[src/rtl/gearbox_tx_param.sv]
// TX gearbox: packs IN_WIDTH-bit scrambled blocks into OUT_WIDTH-bit line words.
// Line side is paced by out_en; the input side is throttled through in_ready.
module gearbox_tx_param #(
   parameter int IN_WIDTH        = 66,
   parameter int OUT_WIDTH       = 64,
   parameter int MSB_FIRST       = 0,
   parameter int UFLOW_CNT_WIDTH = 16
) (
   input  logic                                       clock,
   input  logic                                       reset_n,
   input  logic                                       clear,
   input  logic [IN_WIDTH-1:0]                        in_data,
   input  logic                                       in_valid,
   output logic                                       in_ready,
   input  logic                                       out_en,
   output logic [OUT_WIDTH-1:0]                       out_data,
   output logic                                       out_valid,
   output logic [UFLOW_CNT_WIDTH-1:0]                 uflow_count,
   output logic [$clog2(IN_WIDTH+OUT_WIDTH+1)-1:0]    fill_level
);

   localparam int CAP   = IN_WIDTH + OUT_WIDTH;
   localparam int CNT_W = $clog2(CAP + 1);

   logic [CAP-1:0]             buf_reg, buf_next, buf_shifted, blk_placed;
   logic [CNT_W-1:0]           count_reg, count_next, base;
   logic [IN_WIDTH-1:0]        blk;
   logic [OUT_WIDTH-1:0]       out_data_reg;
   logic                       out_valid_reg;
   logic [UFLOW_CNT_WIDTH-1:0] uflow_reg;
   logic                       emit, accept, ready_int;

   // Optional bit reversal so the chosen end of the block goes out first.
   generate
      for (genvar gi = 0; gi < IN_WIDTH; gi++) begin : g_order
         if (MSB_FIRST != 0) begin : g_rev
            assign blk[gi] = in_data[IN_WIDTH-1-gi];
         end else begin : g_fwd
            assign blk[gi] = in_data[gi];
         end
      end
   endgenerate

   always_comb begin
      emit        = out_en && (count_reg >= CNT_W'(OUT_WIDTH));
      base        = emit ? (count_reg - CNT_W'(OUT_WIDTH)) : count_reg;
      ready_int   = reset_n && !clear && (base <= CNT_W'(OUT_WIDTH));
      accept      = in_valid && ready_int;
      buf_shifted = emit ? (buf_reg >> OUT_WIDTH) : buf_reg;
      // Bits above count are always zero, so a plain OR places the new block.
      blk_placed  = {{OUT_WIDTH{1'b0}}, blk} << base;
      buf_next    = accept ? (buf_shifted | blk_placed) : buf_shifted;
      count_next  = accept ? (base + CNT_W'(IN_WIDTH)) : base;
   end

   always_ff @(posedge clock or negedge reset_n) begin
      if (!reset_n) begin
         buf_reg       <= '0;
         count_reg     <= '0;
         out_data_reg  <= '0;
         out_valid_reg <= 1'b0;
         uflow_reg     <= '0;
      end else if (clear) begin
         buf_reg       <= '0;
         count_reg     <= '0;
         out_data_reg  <= '0;
         out_valid_reg <= 1'b0;
         uflow_reg     <= '0;
      end else begin
         buf_reg   <= buf_next;
         count_reg <= count_next;
         if (emit) begin
            out_data_reg  <= buf_reg[OUT_WIDTH-1:0];
            out_valid_reg <= 1'b1;
         end else if (out_en) begin
            // Never emit a partial word: underflow sends zeros and is counted.
            out_data_reg  <= '0;
            out_valid_reg <= 1'b0;
            if (uflow_reg != '1) begin
               uflow_reg <= uflow_reg + UFLOW_CNT_WIDTH'(1);
            end
         end
      end
   end

   assign in_ready    = ready_int;
   assign out_data    = out_data_reg;
   assign out_valid   = out_valid_reg;
   assign uflow_count = uflow_reg;
   assign fill_level  = count_reg;

endmodule

[config.mk]
export PLATFORM = ihp-sg13g2
export DESIGN_NAME = gearbox_tx_param
export DESIGN_NICKNAME = d
export VERILOG_FILES = /design/src/rtl/gearbox_tx_param.sv
export SDC_FILE = /design/constraint.sdc
export NUM_CORES = 1
export LEC_CHECK = 0
export CAP_MARGIN = 20
export CORE_MARGIN = 20
export CORE_UTILIZATION = 40
export CTS_BUF_LIST = sg13g2_buf_16
export DETAILED_ROUTE_END_ITERATION = 10
export DONT_BUFFER_PORTS = 1
export PLACE_DENSITY_LB_ADDON = 0.3
export SLEW_MARGIN = 20
export SYNTH_ARGS = -nofsm -noshare
export SYNTH_HDL_FRONTEND = slang
export SYNTH_SLANG_ARGS = --single-unit
[constraint.sdc]
create_clock -name clock -period 2.1 [get_ports clock]
set_clock_uncertainty 0.2 [all_clocks]
set_input_delay 0.21 -clock clock [delete_from_list [all_inputs] [get_ports clock]]
set_output_delay 0.21 -clock clock [all_outputs]
set_load 0.02 [all_outputs]
# == Yosys cells after proc, flatten, opt, wreduce, memory -nomap -nowiden ==
# Cells that the tools add are included.
# totals
latch_bits,0
input_bits,71
output_inout_bits,90
romBits,0
register_bits,219
n_memories,0
word_cells,39
mem_bits_rw,0
# classes
div_mod_pow,0
eq_ne,2
n_shift,1
n_mux,16
reduce_logical,9
bitwise,1
magnitude_cmp,2
n_mul,0
n_addsub,3
# op_table
operator,n
2-to-1 mux 130 bit,3
2-to-1 mux 64 bit,3
OR 130 bit,1
left shift 66 x 8 -> 130 bit,1
2-to-1 mux 16 bit,4
2-to-1 mux 8 bit,3
"adder 16 x 1 -> 16 bit, second input constant",1
"!= test 16 bit, second input constant",1
"adder 8 x 7 -> 8 bit, second input constant",1
">= comparator 8 x 7 -> 1 bit, second input constant",1
"less-or-equal comparator 8 x 7 -> 1 bit, second input constant",1
"subtractor 8 x 7 -> 8 bit, second input constant",1
logical AND 1 bit,4
nonzero test 2 bit,2
2-to-1 mux 1 bit,3
AND reduction 3 bit,1
nonzero test 3 bit,1
"!= test 2 bit, second input constant",1
zero test 1 bit,1

# == Depth between registers and ports, before layout ==
# Gate-level depths: netlist of the first run.
# logic_depth
depth_word,8
depth_mapped,12
ltp_nobuf,6

# == Worst setup path after synthesis of the first run ==
# No wires, ideal clock.
# synth_timing
path_kind,register -> register
start,"register count_reg[4], in the netlist fill_level[4]"
end,register buf_reg[122]
setup_time_ns,0.121
t_required_ns,1.779
setup_slack_ns,0.470
n_path_buf,2
synth_period_minus_slack_ns,1.630
arrival_time_ns,1.309
path_stages_with_launch,9
path_cell_list,dfrbpq_1 buf_16 buf_16 mux2_2 mux2_2 mux2_1 mux4_1 a221oi_1 inv_1
# synth_between
elab_chain_cells,8
word_cells_on_any_way,12
classes_between,add/sub (1); order compare (2); shift (1); mux (4); bitwise (1); reduce/logical (3)
# synth_rtl
element,line,text
start: declaration,26,"logic [CNT_W-1:0] count_reg, count_next, base;"
start signal: assignment,71,count_reg <= count_next;
"parallel branches: the longest is 6 deep, another holds >= comparator 8 x 7 -> 1 bit",-,
2-to-1 mux 130 bit (*),52,buf_next = accept ? (buf_shifted | blk_placed) : buf_shifted;
2-to-1 mux 130 bit (*),63,end else if (clear) begin
end signal: assignment,70,buf_reg <= buf_next;
end: declaration,25,"logic [CAP-1:0] buf_reg, buf_next, buf_shifted, blk_placed;"
# Every way passes the cells marked *.
# A chain may end at the register's enable or synchronous reset.

# == Final worst setup path of the first run ==
# layout_timing
start,"register count_reg[2], in the netlist fill_level[2]"
end,register buf_reg[116]
# Same word-level chain as after synthesis.

==> results of run 1 <==
## final cells by class
type,count,area [um^2]
Fill cell,4235,39800
Multi-Input combinational cell,1145,14200
Sequential cell,218,10700
Timing Repair Buffer,285,2510
Clock buffer,34,1540
Inverter,112,626
Tie cell,1,7.26
## worst paths after layout
check / startpoint / slack [ns] / cells past startpoint / to
max in group asynchronous: reset_n / 1.06 / 1 / uflow_count[8]
worst min register to register: buf_reg[111] / 0.08 / 2 / buf_reg[111]
min in group clock: clear / 0.08 / 4 / buf_reg[97]
worst max-delay path: fill_level[2] / 0.11 / 9 / buf_reg[116]
worst max register to register: fill_level[2] / 0.11 / 9 / buf_reg[116]
worst min-delay path: reset_n / -0.07 / 0 / out_data[45]
## critical path, cell delays in order (launching register included)
cell	delay, ns
dfrbpq_1	0.25
buf_8	0.13
buf_4	0.14
mux4_1	0.32
mux2_2	0.18
nor2_1	0.07
a21oi_1	0.05
a221oi_1	0.28
buf_1	0.18
o21ai_1	0.07
## repair_timing
action,CTS,global route
hold endpoints to repair,72,13
setup buffers,1,4
endpoints found under the setup margin,1,3
gates resized for setup,0,2
hold buffers,7,1
pin swaps,1,2
## per-stage QoR
step | worst slack (ns) | total power [mW] | instances | utilization, % | hold slack, ns
6_report | 0.108 | 10.5 | 1795 | 42.6 | -0.0724
5_1_grt | 0.00573 | 10.7 | 1795 | 42.6 | 0.0881
4_1_cts | 0.0144 | 10.5 | 1777 | 42.4 | 0.00228
3_5_place_dp | 0.0987 | 6.88 | 1735 | 40.0 | 0.0745
3_3_place_gp | 0.107 | 6.87 | 1735 | 40.0 | 0.0710
2_1_floorplan | 0.470 | 6.61 | 1685 | - | 0.0606
## power by group through the flow
stage / clock network (mW) / logic [mW] / registers, mW
2_1_floorplan: 0 / 0.794 / 5.81
3_3_place_gp: 0 / 1.04 / 5.83
3_5_place_dp: 0 / 1.05 / 5.83
4_1_cts: 3.59 / 1.08 / 5.79
5_1_grt: 3.74 / 1.19 / 5.79
6_report: 3.58 / 1.13 / 5.79
## logic make-up after synthesis
logic type,after synthesis,synth area share (%)
AO/OA/AOI/OAI,420,16.3
AND/OR/NAND/NOR,486,14.6
flip-flops,218,37.7
buffers and inverters,321,12.3
other,1,0.0256
XOR/XNOR,14,0.716
multiplexers,225,18.4
## per-layer routing
metal,wire (um),global-route usage (%),part of all wire [%],up-vias
Metal4,4500,0.520,5.7,22
Metal2,34300,23.1,44,6673
Metal3,39700,19.2,50,548
Metal1,-,-,-,6511
Metal5,252,0.0438,0.32,-
## layout by cell type, fill, tap and decap left out, types with 19 or more instances in the layout
master | Yosys | layout
a21oi_1 | 78 | 78
a221oi_1 | 88 | 88
a22oi_1 | 156 | 156
and2_1 | 71 | 71
buf_1 | 93 | 197
buf_16 | 15 | 34
buf_2 | 44 | 55
dfrbpq_1 | 218 | 217
inv_1 | 105 | 105
mux2_1 | 155 | 155
mux4_1 | 56 | 56
nand2_1 | 163 | 163
nand3_1 | 34 | 34
nor2_1 | 105 | 105
nor3_1 | 19 | 19
o21ai_1 | 81 | 81
## synth_stat cells (18+ instances only)
master,number,area (um^2)
and2_1,71,644
mux2_1,155,2810
dfrbpq_1,218,10700
nor3_1,19,172
nor2b_1,18,163
buf_4,26,377
nand3_1,34,308
mux4_1,56,2130
a22oi_1,156,1690
o21ai_1,81,735
inv_1,105,572
a221oi_1,88,1280
buf_1,93,675
buf_2,44,399
nor2_1,105,762
nand2_1,163,1180
a21oi_1,78,708
buf_8,31,731
==> key figures, run 1 <==
STA
  • RSZ-0062 raised after global routing: no
  • Max Clk Rate: 502 MHz
  • Headroom to the max-slew limit: 78.9%
  • Worst-Margin Slew: about 0.53 ns
  • Endpoints failing hold: 12
  • Fin crit share: 94.9%
  • Setup total negative slack: 0 ns
  • Final setup violation count: 0
  • Final Max Tran Viols: 0
  • Final min period: about 2.0 ns
  • WHS: -0.0724 ns
  • Pins over their fanout limit: 1

Floorplanning
  • Core Rows: just under 70
  • Die Height: 306 um
  • Core area: between 0.06 and 0.07 mm^2
  • Die area: roughly 0.094 mm^2
  • Die width: about 310 um
  • # Taps: 0
  • Initial Util: 40.9%
  • IO Pins: ~160

Place
  • I/O Buffers: 0
  • Detailed-placement wirelength estimate: about 63 mm
  • Placed Area: 0.0277 mm^2
  • RD Place Congestion: between 0.5 and 0.6

CTS
  • Max H-tree Level: 2
  • CTS tree: done
  • Num CTS Buffers: 33
  • Clock sink count: 218
  • Clk root buf: buf_16
  • Clock slew at reported path FFs: 0.03 ns
  • Bufs on Longest Clock Path: 3
  • Worst skew pair latency: ~0.25 ns

Detailed routing
  • DRC Markers: 0
  • WL/cell: between 40 and 50 um
  • Drt initial violations: roughly 1100
  • Via count: about 14000
  • WL final: around 80 mm
  • DR vias/cell: about 7.7
  • DRT antenna net count: 0
  • TritonRoute pass-1 iters: 5

Critical path
  • Setup CP Type: flip-flop to flip-flop
  • Crit path arrival time: ~1.9 ns
  • Crit end category: flip-flop
  • Top fanout value on the critical path: 7
  • Startpoint types: flip-flop
  • Worst EP required: between 2 and 2.5 ns

Logic synthesis
  • Synthesized area: between 0.02 and 0.03 mm^2
  • Synth Flop Type: dfrbpq_1
  • Cells after synthesis: about 1700
  • Netlist cell types: 42
  • FF+latch count, synth: between 200 and 250
  • Seq/Total Area, Yosys: 37.7%
  • Syn_area_per_cell: between 15 and 20 um^2
  • Syn_nets: between 1500 and 2000
  • Yosys warns: 1

Pwr
  • Leak pwr: 2640 nW
  • Comb power frac: a little over a tenth
  • IR Drop Worst-Case VDD: 4710 uV
  • Pwr per Cell Area: approximately 350 mW/mm^2
  • Switching part of the total power: between 10% and 20%
  • Cell Int Power: between 8 and 9 mW
  • Power share of the sequential group: 55.2%
  • Clock power share: 34.1%
  • Sw power: ~1.9 mW

Finish
  • Max reg flops: 130
  • Share of cells above drive strength 1: 9.19%
  • Area Overhead vs Synth: 4.21%
  • Nets@finish: 1867
  • Cell area after layout: approximately 0.030 mm^2
  • # diodes: 0

GRT
  • GRT Util Overall: between 10% and 20%
  • Vias in the first global route: ~14000
  • First-pass GRT wire length: around 110 mm
  • Initial antenna violation count: 0
  • Overflow after GRT: 0
  • Largest net degree at the start of global routing: 221

Outcome
  • Outcome: complete, but fails checks
  • Failing checks: hold timing, fanout limit

Worst hold path
  • Hold crit path type: primary input to asynchronous set/reset pin

Job
  • Max Cap Viol: 0
Power figures use the tool's default switching activity.
==> run 2: changes to the inputs <==
==> constraint.sdc (replaced) <==
create_clock -name clock -period 2.1 [get_ports clock]
set_clock_uncertainty 0.2 [all_clocks]
set_input_delay 0.105 -clock clock [delete_from_list [all_inputs] [get_ports clock]]
set_output_delay 0.105 -clock clock [all_outputs]
set_load 0.02 [all_outputs]
==> run 2 against run 1 <==
  * The run still ends with hold timing, fanout limit unresolved
  * Clock power about the same
  * Critical path depth down 2
  * Sequential cell count unchanged
  * Hold slack worse by 0.11 ns
  * Non-clock buffer count up 45
  * Critical path type unchanged
  * Critical endpoint is now buf_reg[85]
==> key figures, run 2 (synthesis gave the netlist of run 1 again) <==
Outcome
  • Outcome: complete, but fails checks (unchanged)
  • Failing checks: hold timing, fanout limit (unchanged)

STA
  • Final min period: 2.05 ns (was 1.99 ns)
  • Pins over their fanout limit: 2 (was 1)
  • RSZ-0062 raised after global routing: no (unchanged)
  • Fin crit share: 97.4% (was 94.9%)
  • Final Max Tran Viols: 0 (unchanged)
  • Final setup violation count: 0 (unchanged)
  • Worst-Margin Slew: 0.612 ns (was 0.528 ns)
  • WHS: -0.179 ns (was -0.0724 ns)
  • Max Clk Rate: 489 MHz (was 502 MHz)
  • Headroom to the max-slew limit: 75.6% (was 78.9%)
  • Endpoints failing hold: 191 (was 12)

Critical path
  • Crit path arrival time: 1.98 ns (was 1.91 ns)
  • Top fanout value on the critical path: 8 (was 7)
  • Setup CP Type: flip-flop to flip-flop (unchanged)
  • Worst EP required: 2.03 ns (was 2.02 ns)
  • Crit end category: flip-flop (unchanged)
  • Startpoint types: flip-flop (unchanged)

CTS
  • Clock sink count: 218 (unchanged)
  • Worst skew pair latency: 0.26 ns (was 0.25 ns)
  • Max H-tree Level: 2 (unchanged)
  • Bufs on Longest Clock Path: 3 (unchanged)
  • Num CTS Buffers: 33 (unchanged)
  • Clock slew at reported path FFs: 0.03 ns (about the same)
  • Clk root buf: buf_16 (unchanged)
  • CTS tree: done (unchanged)

GRT
  • Initial antenna violation count: 0 (unchanged)
  • Overflow after GRT: 0 (unchanged)
  • GRT Util Overall: 10.8% (was 10.6%)
  • Vias in the first global route: 14200 (was 13900)
  • Largest net degree at the start of global routing: 221 (unchanged)
  • First-pass GRT wire length: 115 mm (was 113 mm)

Detailed routing
  • Wl on Metal2: 34.5 mm (was 34.3 mm)
  • DR vias/cell: 7.66 (about the same)
  • Metal3 routed WL: 39.6 mm (was 39.7 mm)
  • Drt initial violations: 1176 (was 1130)
  • TritonRoute pass-1 iters: 5 (unchanged)
  • Via count: 14100 (was 13800)
  • WL/cell: 43.9 um (about the same)
  • WL final: 80.8 mm (was 78.8 mm)
  • DRC Markers: 0 (unchanged)
  • Metal4 WL: 5.98 mm (was 4.50 mm)
  • DRT antenna net count: 0 (unchanged)

Worst hold path
  • Hold crit path type: primary input to asynchronous set/reset pin (unchanged)

Floorplanning
  • Die width: 306 um (unchanged)
  • Core Rows: 69 (unchanged)
  • IO Pins: 161 (unchanged)
  • Initial Util: 40.9% (unchanged)
  • Die area: 0.0938 mm^2 (unchanged)
  • Core area: 0.0694 mm^2 (unchanged)
  • # Taps: 0 (unchanged)
  • Die Height: 306 um (unchanged)

Finish
  • Core Util, Final: 43.9% (was 42.6%)
  • Area Overhead vs Synth: 7.22% (was 4.21%)
  • Commonest non-fill, non-tap cells in the layout: dfrbpq_1 (217), buf_1 (201), nand2_1 (162) (was dfrbpq_1 (217), buf_1 (197), nand2_1 (163))
  • Max reg flops: 130 (unchanged)
  • Cell area after layout: 0.0304 mm^2 (was 0.0296 mm^2)
  • Commonest non-fill, non-tap cell in the layout: dfrbpq_1 (unchanged)
  • # diodes: 0 (unchanged)
  • Nets@finish: 1912 (was 1867)
  • Share of cells above drive strength 1: 9.29% (was 9.19%)

Job
  • Max Cap Viol: 0 (unchanged)

Pwr
  • Pwr per Cell Area: 347 mW/mm^2 (was 355 mW/mm^2)
  • IR Drop Worst-Case VDD: 10500 uV (was 4710 uV)
  • Leak pwr: 2610 nW (was 2640 nW)
  • Final Power: 10.6 mW (was 10.5 mW)

Place
  • RD Place Congestion: 0.595 (was 0.584)
  • Detailed-placement wirelength estimate: 63.8 mm (was 63.1 mm)
  • I/O Buffers: 0 (unchanged)
  • Placed Area: 0.0279 mm^2 (was 0.0277 mm^2)
[run 2: cell types whose count changed in the layout (fill, tap and decap cells not counted), sizes merged]
cell         change
buf              +7
dlygate4sd3     +38
[run 2: final cells by class]
class	instances	area [um^2]
sequential	218	10700
tie	1	7.26
timing repair buffer	330	3350
clock buffer	34	1540
inverter	112	626
multi-input combinational	1145	14200
fill	4147	38900
[run 2: what timing repair did]
| action | CTS | global route |
|---|---|---|
| hold buffers | 38 | 9 |
| hold endpoints to repair | 171 | 58 |
| gates resized for setup | 4 | 10 |
| pin swaps | 2 | 4 |
| setup endpoints to repair | 29 | 37 |
| setup buffers | 3 | 8 |
[run 2: final timing paths]
path / start / endpoint / slack (ns) / depth (start not counted)
min: reset_n / out_data[47] / -0.18 / 0
min in group clock: clear / buf_reg[69] / -0.01 / 4
max in group asynchronous: reset_n / out_data[62] / 0.95 / 1
max: fill_level[3] / buf_reg[85] / 0.05 / 7
min reg2reg: buf_reg[128] / buf_reg[128] / 0.08 / 2
max reg2reg: fill_level[3] / buf_reg[85] / 0.05 / 7
[run 2: critical path, cell delays in order (launching register included)]
cell	delay (ns)
dfrbpq_1	0.27
buf_2	0.18
buf_1	0.16
buf_1	0.17
nor2_1	0.35
nand2_1	0.21
a221oi_1	0.26
a21o_1	0.12
[run 2: metal layers]
metal,global-route usage (%),share of wire [%]
Metal2,23.1,43
Metal3,19.3,49
Metal4,1.25,7.4
Metal5,0.0948,0.95
[run 2: where the power goes]
group          total, mW  internal, mW  switching [mW]
Clock               3.61          2.35            1.25
Combinational       1.15         0.487           0.666
Sequential          5.79          5.74          0.0502
Total               10.6          8.58            1.97
[run 2: per-stage QoR]
stage          TNS, ns  std cells  hold slack, ns  worst slack, ns
3_3_place_gp         0       1745         0.00873            0.142
4_1_cts              0       1824          -0.282          0.00175
2_1_floorplan        0       1685         0.00201            0.470
3_5_place_dp     -1.23       1749         0.00826           -0.128
6_report             0       1840          -0.179           0.0549
5_1_grt              0       1840         0.00228         0.000657
